--- src/rtl/parity_enc_pkg.sv ---
// Shared widths and parity-mode encodings for the parity encoder arbiter.
package parity_enc_pkg;
   localparam int WORD_W = 7;
   localparam int CODE_W = 8;
   localparam logic PAR_EVEN = 1'b0;
   localparam logic PAR_ODD  = 1'b1;
endpackage

--- src/rtl/parity_encoder_7b.sv ---
// Combinational 7-bit parity encoder: codeword is {word, parity}, parity in bit 0.
module parity_encoder_7b
   import parity_enc_pkg::*;
(
   input  logic [WORD_W-1:0] data_in,
   input  logic              control,
   output logic [CODE_W-1:0] data_out
);

   logic parity;

   assign parity   = (control == PAR_ODD) ? ~^data_in : ^data_in;
   assign data_out = {data_in, parity};

endmodule

--- src/rtl/parity_enc_arbiter.sv ---
// Round-robin arbiter sharing one parity encoder between N_REQ requesters,
// feeding a single registered valid/ready output stage.
module parity_enc_arbiter
   import parity_enc_pkg::*;
#(
   parameter int N_REQ = 4,
   parameter int ID_W  = 2,
   parameter int CNT_W = 16
) (
   input  logic                    clk,
   input  logic                    rst_n,
   input  logic [N_REQ-1:0]        req_valid,
   input  logic [WORD_W*N_REQ-1:0] req_data,
   input  logic [N_REQ-1:0]        req_odd,
   output logic [N_REQ-1:0]        req_ready,
   output logic                    out_valid,
   output logic [CODE_W-1:0]       out_data,
   output logic [ID_W-1:0]         out_src,
   input  logic                    out_ready,
   output logic [CNT_W-1:0]        words_sent
);

   logic              out_valid_q;
   logic [CODE_W-1:0] out_data_q;
   logic [ID_W-1:0]   out_src_q;
   logic [ID_W-1:0]   ptr_q;
   logic [ID_W-1:0]   ptr_d;
   logic [CNT_W-1:0]  words_q;

   logic              load_ok;
   logic [N_REQ-1:0]  grant_vec;
   logic [ID_W-1:0]   grant_idx;
   logic              grant_any;
   logic [ID_W:0]     scan_sum;
   logic [ID_W-1:0]   scan_idx;
   logic [WORD_W-1:0] mux_word;
   logic              mux_odd;
   logic [CODE_W-1:0] enc_code;

   // The output register can take a new codeword when empty or draining this cycle.
   assign load_ok = !out_valid_q || out_ready;

   always_comb begin
      grant_vec = '0;
      grant_idx = '0;
      grant_any = 1'b0;
      scan_sum  = '0;
      scan_idx  = '0;
      if (rst_n && load_ok) begin
         for (int k = 0; k < N_REQ; k++) begin
            scan_sum = {1'b0, ptr_q} + (ID_W+1)'(k);
            if (scan_sum >= (ID_W+1)'(N_REQ)) begin
               scan_sum = scan_sum - (ID_W+1)'(N_REQ);
            end
            scan_idx = scan_sum[ID_W-1:0];
            if (!grant_any && req_valid[scan_idx]) begin
               grant_any           = 1'b1;
               grant_idx           = scan_idx;
               grant_vec[scan_idx] = 1'b1;
            end
         end
      end
   end

   // Data mux is driven only by the one-hot grant, so req_data never reaches req_ready.
   always_comb begin
      mux_word = '0;
      mux_odd  = PAR_EVEN;
      for (int i = 0; i < N_REQ; i++) begin
         if (grant_vec[i]) begin
            mux_word = req_data[WORD_W*i +: WORD_W];
            mux_odd  = req_odd[i];
         end
      end
   end

   parity_encoder_7b u_enc (
      .data_in  (mux_word),
      .control  (mux_odd),
      .data_out (enc_code)
   );

   assign ptr_d = (grant_idx == ID_W'(N_REQ-1)) ? '0 : grant_idx + ID_W'(1);

   always_ff @(posedge clk or negedge rst_n) begin
      if (!rst_n) begin
         out_valid_q <= 1'b0;
         out_data_q  <= '0;
         out_src_q   <= '0;
         ptr_q       <= '0;
         words_q     <= '0;
      end else begin
         if (grant_any) begin
            out_valid_q <= 1'b1;
            out_data_q  <= enc_code;
            out_src_q   <= grant_idx;
            ptr_q       <= ptr_d;
         end else if (out_valid_q && out_ready) begin
            out_valid_q <= 1'b0;
         end
         if (out_valid_q && out_ready && (words_q != {CNT_W{1'b1}})) begin
            words_q <= words_q + CNT_W'(1);
         end
      end
   end

   assign req_ready  = grant_vec;
   assign out_valid  = out_valid_q;
   assign out_data   = out_data_q;
   assign out_src    = out_src_q;
   assign words_sent = words_q;

endmodule

--- config.mk ---
export PLATFORM = ihp-sg13g2
export DESIGN_NAME = parity_enc_arbiter
export DESIGN_NICKNAME = d
export VERILOG_FILES = /design/src/rtl/parity_enc_pkg.sv /design/src/rtl/parity_encoder_7b.sv /design/src/rtl/parity_enc_arbiter.sv
export SDC_FILE = /design/constraint.sdc
export NUM_CORES = 1
export LEC_CHECK = 0
export BUFFER_PORTS_ARGS = -buffer_cell sg13g2_buf_2
export CAP_MARGIN = 25
export CORE_MARGIN = 24
export CORE_UTILIZATION = 38
export CTS_CLUSTER_SIZE = 8
export DETAILED_ROUTE_END_ITERATION = 10
export GPL_ROUTABILITY_DRIVEN = 1
export SYNTH_ARGS = -nofsm -noshare
export SYNTH_HDL_FRONTEND = slang
export SYNTH_SLANG_ARGS = --single-unit
--- constraint.sdc ---
create_clock -name clk -period 2.61 [get_ports clk]
set_clock_uncertainty 0.05 [all_clocks]
set_input_delay 0.3915 -clock clk [delete_from_list [all_inputs] [get_ports clk]]
set_output_delay 0.3915 -clock clk [all_outputs]
set_load 0.02 [all_outputs]
==> flow_summary_export.csv, run 1 <==
group,metric,value,unit
layout,syn_to_final_growth,22.4,%
floorplanning,core,8450,µm²
synthesis,synth-main-ff-cell,"dfrbpq_1",
power_and_ir_drop,power.leakage,292,nW
worst_hold_path,hold_start,"words_sent[11]$_DFFE_PN0P_",
detailed_routing,drt_pass1_iterations,4,
synthesis,ys_seq_area_frac,0.430,
clocking,cts_tree,"done",
clocking,ctsRootBufferMaster,"buf_4",
critical_path,cp_num_buf_inv,1,
floorplanning,rows,24,
floorplanning,die_h,141,µm
power_and_ir_drop,power_density,353,nW/µm²
worst_hold_path,whs_endpoint,"words_sent[11]$_DFFE_PN0P_",
synthesis,synth_compound_area_frac,0.162,
detailed_routing,routed_wl,7.69,mm
critical_path,crit_chain,"inv_1 > a221oi_1 > nor2_2 > a221oi_1 > mux2_2 > nor4_1 > or3_1 > mux2_1",
timing,rsz0062_at_grt,"false",
grt,grt_pass1_wl,12.1,mm
layout,n_fill_cell,537,
critical_path,rr_worst_depth,8,
clocking,cts.sinks,29,
floorplanning,start_util,0.392,
timing,fmax,472,MHz
timing,tns,0,ps
floorplanning,die_w,141,µm
layout,final_nets,330,
critical_path,start_kind,"flip-flop",
detailed_routing,vias_per_cell,5.81,
grt,grt-ovfl-total,0,
clocking,htree_levels,3,
synthesis,syn-instance-count,209,
placed_design,portBuffers,69,
synthesis,synthMuxAreaShare,0.0225,
critical_path,rrSetupSlack,490,ps
placed_design,placed_cells,280,
critical_path,critPathMaxStageDelay,390,ps
detailed_routing,wl_metal2,4.56,mm
detailed_routing,num_vias,1697,
critical_path,crit_top_cell,"a221oi_1",
layout,drive_gt1_frac,0.288,
critical_path,path_delay_family,"compound AO/OA/AOI/OAI gates",
grt,antenna_found_initial,0,
placed_design,gp_congestion,0.497,
critical_path,slowest_stage,"a221oi_1",
clocking,cts.reportedPaths.clkPinSlew,40,ps
grt,grt_max_degree,9,
timing,worst_slew_pin_slew,536,ps
timing,period_minus_slack,2120,ps
grt,grt_pass1_vias,1827,
floorplanning,ios,70,
detailed_routing,wl_metal4,76,µm
detailed_routing,drt_iter0_markers,173,
clocking,cts_buffers,9,
timing,slew_headroom,0.786,
clocking,insertion_delay,210,ps
clocking,cts_buffer_depth,2,
timing,hold_viol,0,
worst_hold_path,min_path_cells,1,
layout,final_cells,292,
timing,fin_crit_sh,0.812,
critical_path,rr_startpoint,"ptr_q[0]$_DFFE_PN0P_",
detailed_routing,wire_per_inst,26.3,µm
layout,mostFrequentLayoutCells,"buf_2 (69), dfrbpq_1 (29), nand2_1 (20), a21oi_1 (15), and2_1 (14)",
critical_path,worstSetupEndpointType,"flip-flop",
timing,drv_fanout,0,
detailed_routing,wl_metal3,3.06,mm
clocking,cts.repair.resized,0,
placed_design,placed_cell_area,3900,µm²
synthesis,synth.avg_cell_area,15.8,µm²
detailed_routing,drc,0,
synthesis,synth_area,3310,µm²
critical_path,crit_type,"flip-flop to flip-flop",
layout,antenna_cells,0,
timing,setup_viol,0,
floorplanning,die_area,20000,µm²
critical_path,cp.depth,8,
synthesis,yosys.area_share.simple,0.269,
detailed_routing,ant_nets,0,
synthesis,synth_seq_cells,29,
worst_hold_path,worstHoldPathType,"flip-flop to flip-flop",
job,maxCapViolations,0,
placed_design,dpl.hpwl,6.38,mm
critical_path,worstPathArrival,2170,ps
critical_path,crit_fanout,7,
synthesis,synthDistinctLibCells,33,
layout,final_area,4050,µm²
layout,final_common_cell,"buf_2",
synthesis,synth_fp_nets,248,
synthesis,ys_warn_count,1,
critical_path,cp.required,2660,ps
synthesis,synth_comb_area_leader,"simple AND/OR/NAND/NOR gates",
run_status,outcome,"complete, no violations",
power_and_ir_drop,finalPower,0.00143,W
grt,grt_use_total,0.0553,
timing,maxSlewViolCount,0,
clocking,cts_hold_buffers,0,
clocking,post-cts-setup-buffers,0,
critical_path,r2r-end,"out_data[0]$_DFFE_PN0P_",
floorplanning,tapCellCount,0,
synthesis,synth_xor_area_frac,0.0702,
power_and_ir_drop,peakVddDrop,2990,µV
## through the flow
stage,worst slack (ps),hold WS [ps],util
floorplan,762,275,-
global route,273,264,0.479
finish,490,240,0.479
detailed placement,361,236,0.462
CTS,503,246,0.479
global placement,365,230,0.462
## synthesized netlist by cell type (7+ instances only)
library cell / number / area [µm²]
and2_1: 14 / 127
inv_1: 9 / 49.0
a21oi_1: 15 / 136
dfrbpq_1: 29 / 1420
nor2_1: 7 / 50.8
a221oi_1: 9 / 131
o21ai_1: 7 / 63.5
a21o_1: 11 / 140
nor3_1: 9 / 81.6
nand3_1: 9 / 81.6
xnor2_1: 10 / 145
nand2_1: 20 / 145
## per-layer routing
metal   part of all wire  vias up  track usage
Metal1                 -      931            -
Metal4            0.0099        0     0.000469
Metal3              0.40       14       0.0793
Metal5                 0        -            0
Metal2              0.59      752        0.150
## layout make-up
class | count | area, µm² | area share
multi-input combinational | 163 | 1730 | 0.428
inverter | 9 | 49.0 | 0.0121
clock inverter | 3 | 16.3 | 0.00403
clock buffer | 9 | 131 | 0.0323
sequential | 29 | 1420 | 0.351
timing repair buffer | 79 | 699 | 0.173
## sequential cells by signal (all words and copies together), names as in the netlist
| signal | flops |
|---|---|
| out_data | 8 |
| words_sent | 16 |
| out_src | 2 |
| out_valid | 1 |
| ptr_q | 2 |
## worst max-delay path by stage
stage / to / startpoint / slack, ps
6_report: out_data[0]$_DFFE_PN0P_ / ptr_q[0]$_DFFE_PN0P_ / 490
4_1_cts: out_data[0]$_DFFE_PN0P_ / ptr_q[0]$_DFFE_PN0P_ / 500
2_1_floorplan: out_data[0]$_DFFE_PN0P_ / req_valid[0] / 760
5_1_grt: out_data[0]$_DFFE_PN0P_ / ptr_q[0]$_DFFE_PN0P_ / 270
3_3_place_gp: out_data[0]$_DFFE_PN0P_ / req_valid[0] / 360
3_5_place_dp: out_data[0]$_DFFE_PN0P_ / req_valid[3] / 360
## logic make-up (layout without fill, tap and decap cells)
family	count (synthesis)	in the layout
and+or+nand+nor	95	95
AOI/OAI and AO/OA	48	48
DFF	29	29
buffers and inverters	17	100
xor gates and xnor gates	16	16
muxes	4	4
## report_power, final
part / switching [W] / internal (W)
sequential: 0.0000533 / 0.000733
clock: 0.000103 / 0.000129
combinational: 0.000217 / 0.000193
## worst reg2reg max path: stages, from the launching register on
cell	delay, ps
dfrbpq_1	250
inv_1	130
a221oi_1	350
nor2_2	170
a221oi_1	390
mux2_2	260
nor4_1	200
or3_1	130
mux2_1	80
(Power assumes the default switching activity.)
==> run 2, diff against run 1 <==
ABC_AREA = 1   (was not set)
clock period = 2 ns   (was 2.61 ns; I/O delays follow)
==> flow_summary_export.csv, run 2 <==
group,metric,value,unit
run_status,outcome,"complete, no violations",
timing,hold_viol,0,
timing,maxSlewViolCount,0,
synthesis,synth_fp_nets,323,
clocking,htree_levels,3,
synthesis,syn-instance-count,284,
timing,drv_fanout,0,
detailed_routing,wl_metal3,4.11,mm
placed_design,portBuffers,69,
floorplanning,die_w,147,µm
clocking,ctsRootBufferMaster,"buf_4",
layout,final_common_cell,"nand2_1",
floorplanning,ios,70,
grt,grt_pass1_vias,2150,
layout,syn_to_final_growth,27.6,%
critical_path,worstPathArrival,2020,ps
timing,fmax,508,MHz
layout,drive_gt1_frac,0.338,
detailed_routing,drc,0,
critical_path,crit_type,"flip-flop to flip-flop",
detailed_routing,num_vias,2045,
power_and_ir_drop,p_sw,0.00123,W
power_and_ir_drop,power_switching_share,0.386,
clocking,cts.sinks,29,
power_and_ir_drop,seqPwrFrac,0.357,
synthesis,synth_largest_area_cell,"dfrbpq_1",
critical_path,crit_fanout,6,
timing,fin_crit_sh,0.985,
grt,grt_max_degree,9,
clocking,cts_tree,"done",
detailed_routing,wl_metal2,4.44,mm
floorplanning,start_util,0.400,
detailed_routing,vias_per_cell,5.16,
timing,period_minus_slack,1970,ps
critical_path,worstSetupEndpointType,"flip-flop",
timing,worst_slew_pin_slew,197,ps
timing,hold_ws,189,ps
timing,setup_viol,0,
power_and_ir_drop,power.leakage,309,nW
clocking,cts_buffer_depth,2,
critical_path,crit_chain,"buf_8 > inv_8 > nor2_2 > nor2_2 > or2_2 > nor2_2 > nand3_1 > nand3_1 > buf_4 > buf_4 > nand3_1 > nor2b_2 > nand2_2 > xnor2_1 > xnor2_1 > nand2_2 > nand2_1 > nand2b_2 > nand3_1",
detailed_routing,routed_wl,8.58,mm
synthesis,synth-main-ff-cell,"dfrbpq_1",
layout,final_nets,434,
grt,antenna_found_initial,0,
clocking,cts_buffers,9,
timing,tns,0,ps
power_and_ir_drop,power_density,666,nW/µm²
timing,rsz0062_at_grt,"true",
synthesis,synth_area,3760,µm²
detailed_routing,top_layer,"Metal4",
placed_design,gp_congestion,0.549,
detailed_routing,wl_metal4,35,µm
synthesis,synth_most_common_cell,"nand2_1",
worst_hold_path,worstHoldPathType,"primary input to flip-flop",
critical_path,slowest_stage,"dfrbpq_2",
grt,grt-ovfl-total,0,
placed_design,dpl.hpwl,7.17,mm
critical_path,cp.required,2050,ps
layout,antenna_cells,0,
power_and_ir_drop,power_frac_clock,0.095,
synthesis,ys_seq_area_frac,0.378,
clocking,cts_hold_buffers,0,
power_and_ir_drop,peakVddDrop,6530,µV
detailed_routing,ant_nets,0,
grt,grt_pass1_wl,13.0,mm
floorplanning,tapCellCount,0,
synthesis,yosys-top-cells-area,"dfrbpq_1 (38%), nand2_1 (15%), nand3_1 (9.4%), xnor2_1 (6.6%), nand2_2 (4.3%)",
floorplanning,die_h,147,µm
job,maxCapViolations,0,
synthesis,synthDistinctLibCells,30,
detailed_routing,drt_iter0_markers,108,
synthesis,ys_top_cells_by_count,"nand2_1 (76), nand3_1 (39), dfrbpq_1 (29)",
power_and_ir_drop,comb_power_share,0.548,
floorplanning,core,9390,µm²
synthesis,ys_warn_count,1,
critical_path,critPathMaxStageDelay,210,ps
synthesis,synth_top_cell_area_share,0.378,
detailed_routing,drt_pass1_iterations,4,
critical_path,start_kind,"flip-flop",
timing,slew_headroom,0.921,
clocking,insertion_delay,210,ps
layout,mostFrequentLayoutCells,"nand2_1 (69), buf_2 (68), nand3_1 (39), buf_1 (30), dfrbpq_1 (28)",
power_and_ir_drop,power.internal,0.00196,W
synthesis,synth.avg_cell_area,13.2,µm²
clocking,cts.reportedPaths.clkPinSlew,40,ps
critical_path,crit_top_cell,"nand3_1",
grt,grt_use_total,0.0533,
synthesis,synth_seq_cells,29,
layout,largest_reg_flops,16,
floorplanning,rows,25,
floorplanning,die_area,21700,µm²
detailed_routing,wire_per_inst,21.7,µm
-- run 2: worst paths after layout --
path	startpoint	end	slack, ps	depth (start not counted)
worst max-delay path	ptr_q[0]$_DFFE_PN0P_	out_data[0]$_DFFE_PN0P_	30	19
worst min-delay path	out_ready	out_valid$_DFFE_PN0P_	190	2
worst max register to register	ptr_q[0]$_DFFE_PN0P_	out_data[0]$_DFFE_PN0P_	30	19
worst min register to register	words_sent[9]$_DFFE_PN0P_	words_sent[9]$_DFFE_PN0P_	240	1
max in group asynchronous	rst_n	out_data[1]$_DFFE_PN0P_	910	4
min in group asynchronous	rst_n	words_sent[12]$_DFFE_PN0P_	260	1
-- run 2: power by group through the flow --
stage / clock, W / sequential [W] / combinational [W]
2_1_floorplan: 0 / 0.00122 / 0.00112
5_1_grt: 0.000340 / 0.00116 / 0.00195
3_5_place_dp: 0 / 0.00114 / 0.00161
3_3_place_gp: 0 / 0.00114 / 0.00158
4_1_cts: 0.000312 / 0.00114 / 0.00164
6_report: 0.000305 / 0.00114 / 0.00175
-- run 2: routing by layer --
| metal | vias to the layer above | global-route usage |
|---|---|---|
| Metal1 | 1146 | - |
| Metal2 | 887 | 0.123 |
| Metal3 | 12 | 0.0933 |
| Metal4 | 0 | 0 |
| Metal5 | - | 0 |
-- run 2: critical path: cells and delay by family (launching register included) --
kind | cells | cell delay [ps]
XOR/XNOR | 2 | 250
buffers and inverters | 4 | 320
flip-flops | 1 | 210
AND/OR/NAND/NOR | 13 | 1030
-- run 2: kinds of logic (layout without fill, tap and decap cells) --
family | after synthesis | in the layout | share of synthesized area
AOI/OAI and AO/OA | 17 | 17 | 0.0454
xor gates and xnor gates | 19 | 19 | 0.0734
buffers and inverters | 31 | 143 | 0.0782
DFF | 29 | 29 | 0.378
and+or+nand+nor | 188 | 188 | 0.425
-- run 2: final cells by class --
class / count / area [µm²]
Fill cell: 589 / 4590
Multi-Input combinational cell: 224 / 2100
Sequential cell: 29 / 1420
Timing Repair Buffer: 105 / 963
Inverter: 26 / 165
Clock buffer: 9 / 131
Clock inverter: 3 / 16.3
-- run 2: metrics by stage --
stage / instances / total power [W] / setup slack [ps] / util / instance area (µm²)
after floorplan: 284 / 0.00234 / 271 / - / 3760
after global placement: 367 / 0.00272 / -21.7 / 0.471 / 4420
after detailed placement: 367 / 0.00275 / -80.2 / 0.471 / 4420
after CTS: 381 / 0.00309 / 16.3 / 0.489 / 4590
after global routing: 396 / 0.00345 / -116 / 0.511 / 4800
final: 396 / 0.00319 / 30.3 / 0.511 / 4800
-- run 2: repair_timing --
action                     in CTS  in global routing
gates resized for setup         1                 17
gates cloned                    0                  0
setup endpoints to repair       1                 18
setup buffers                   2                 16
pin swaps                       0                 13
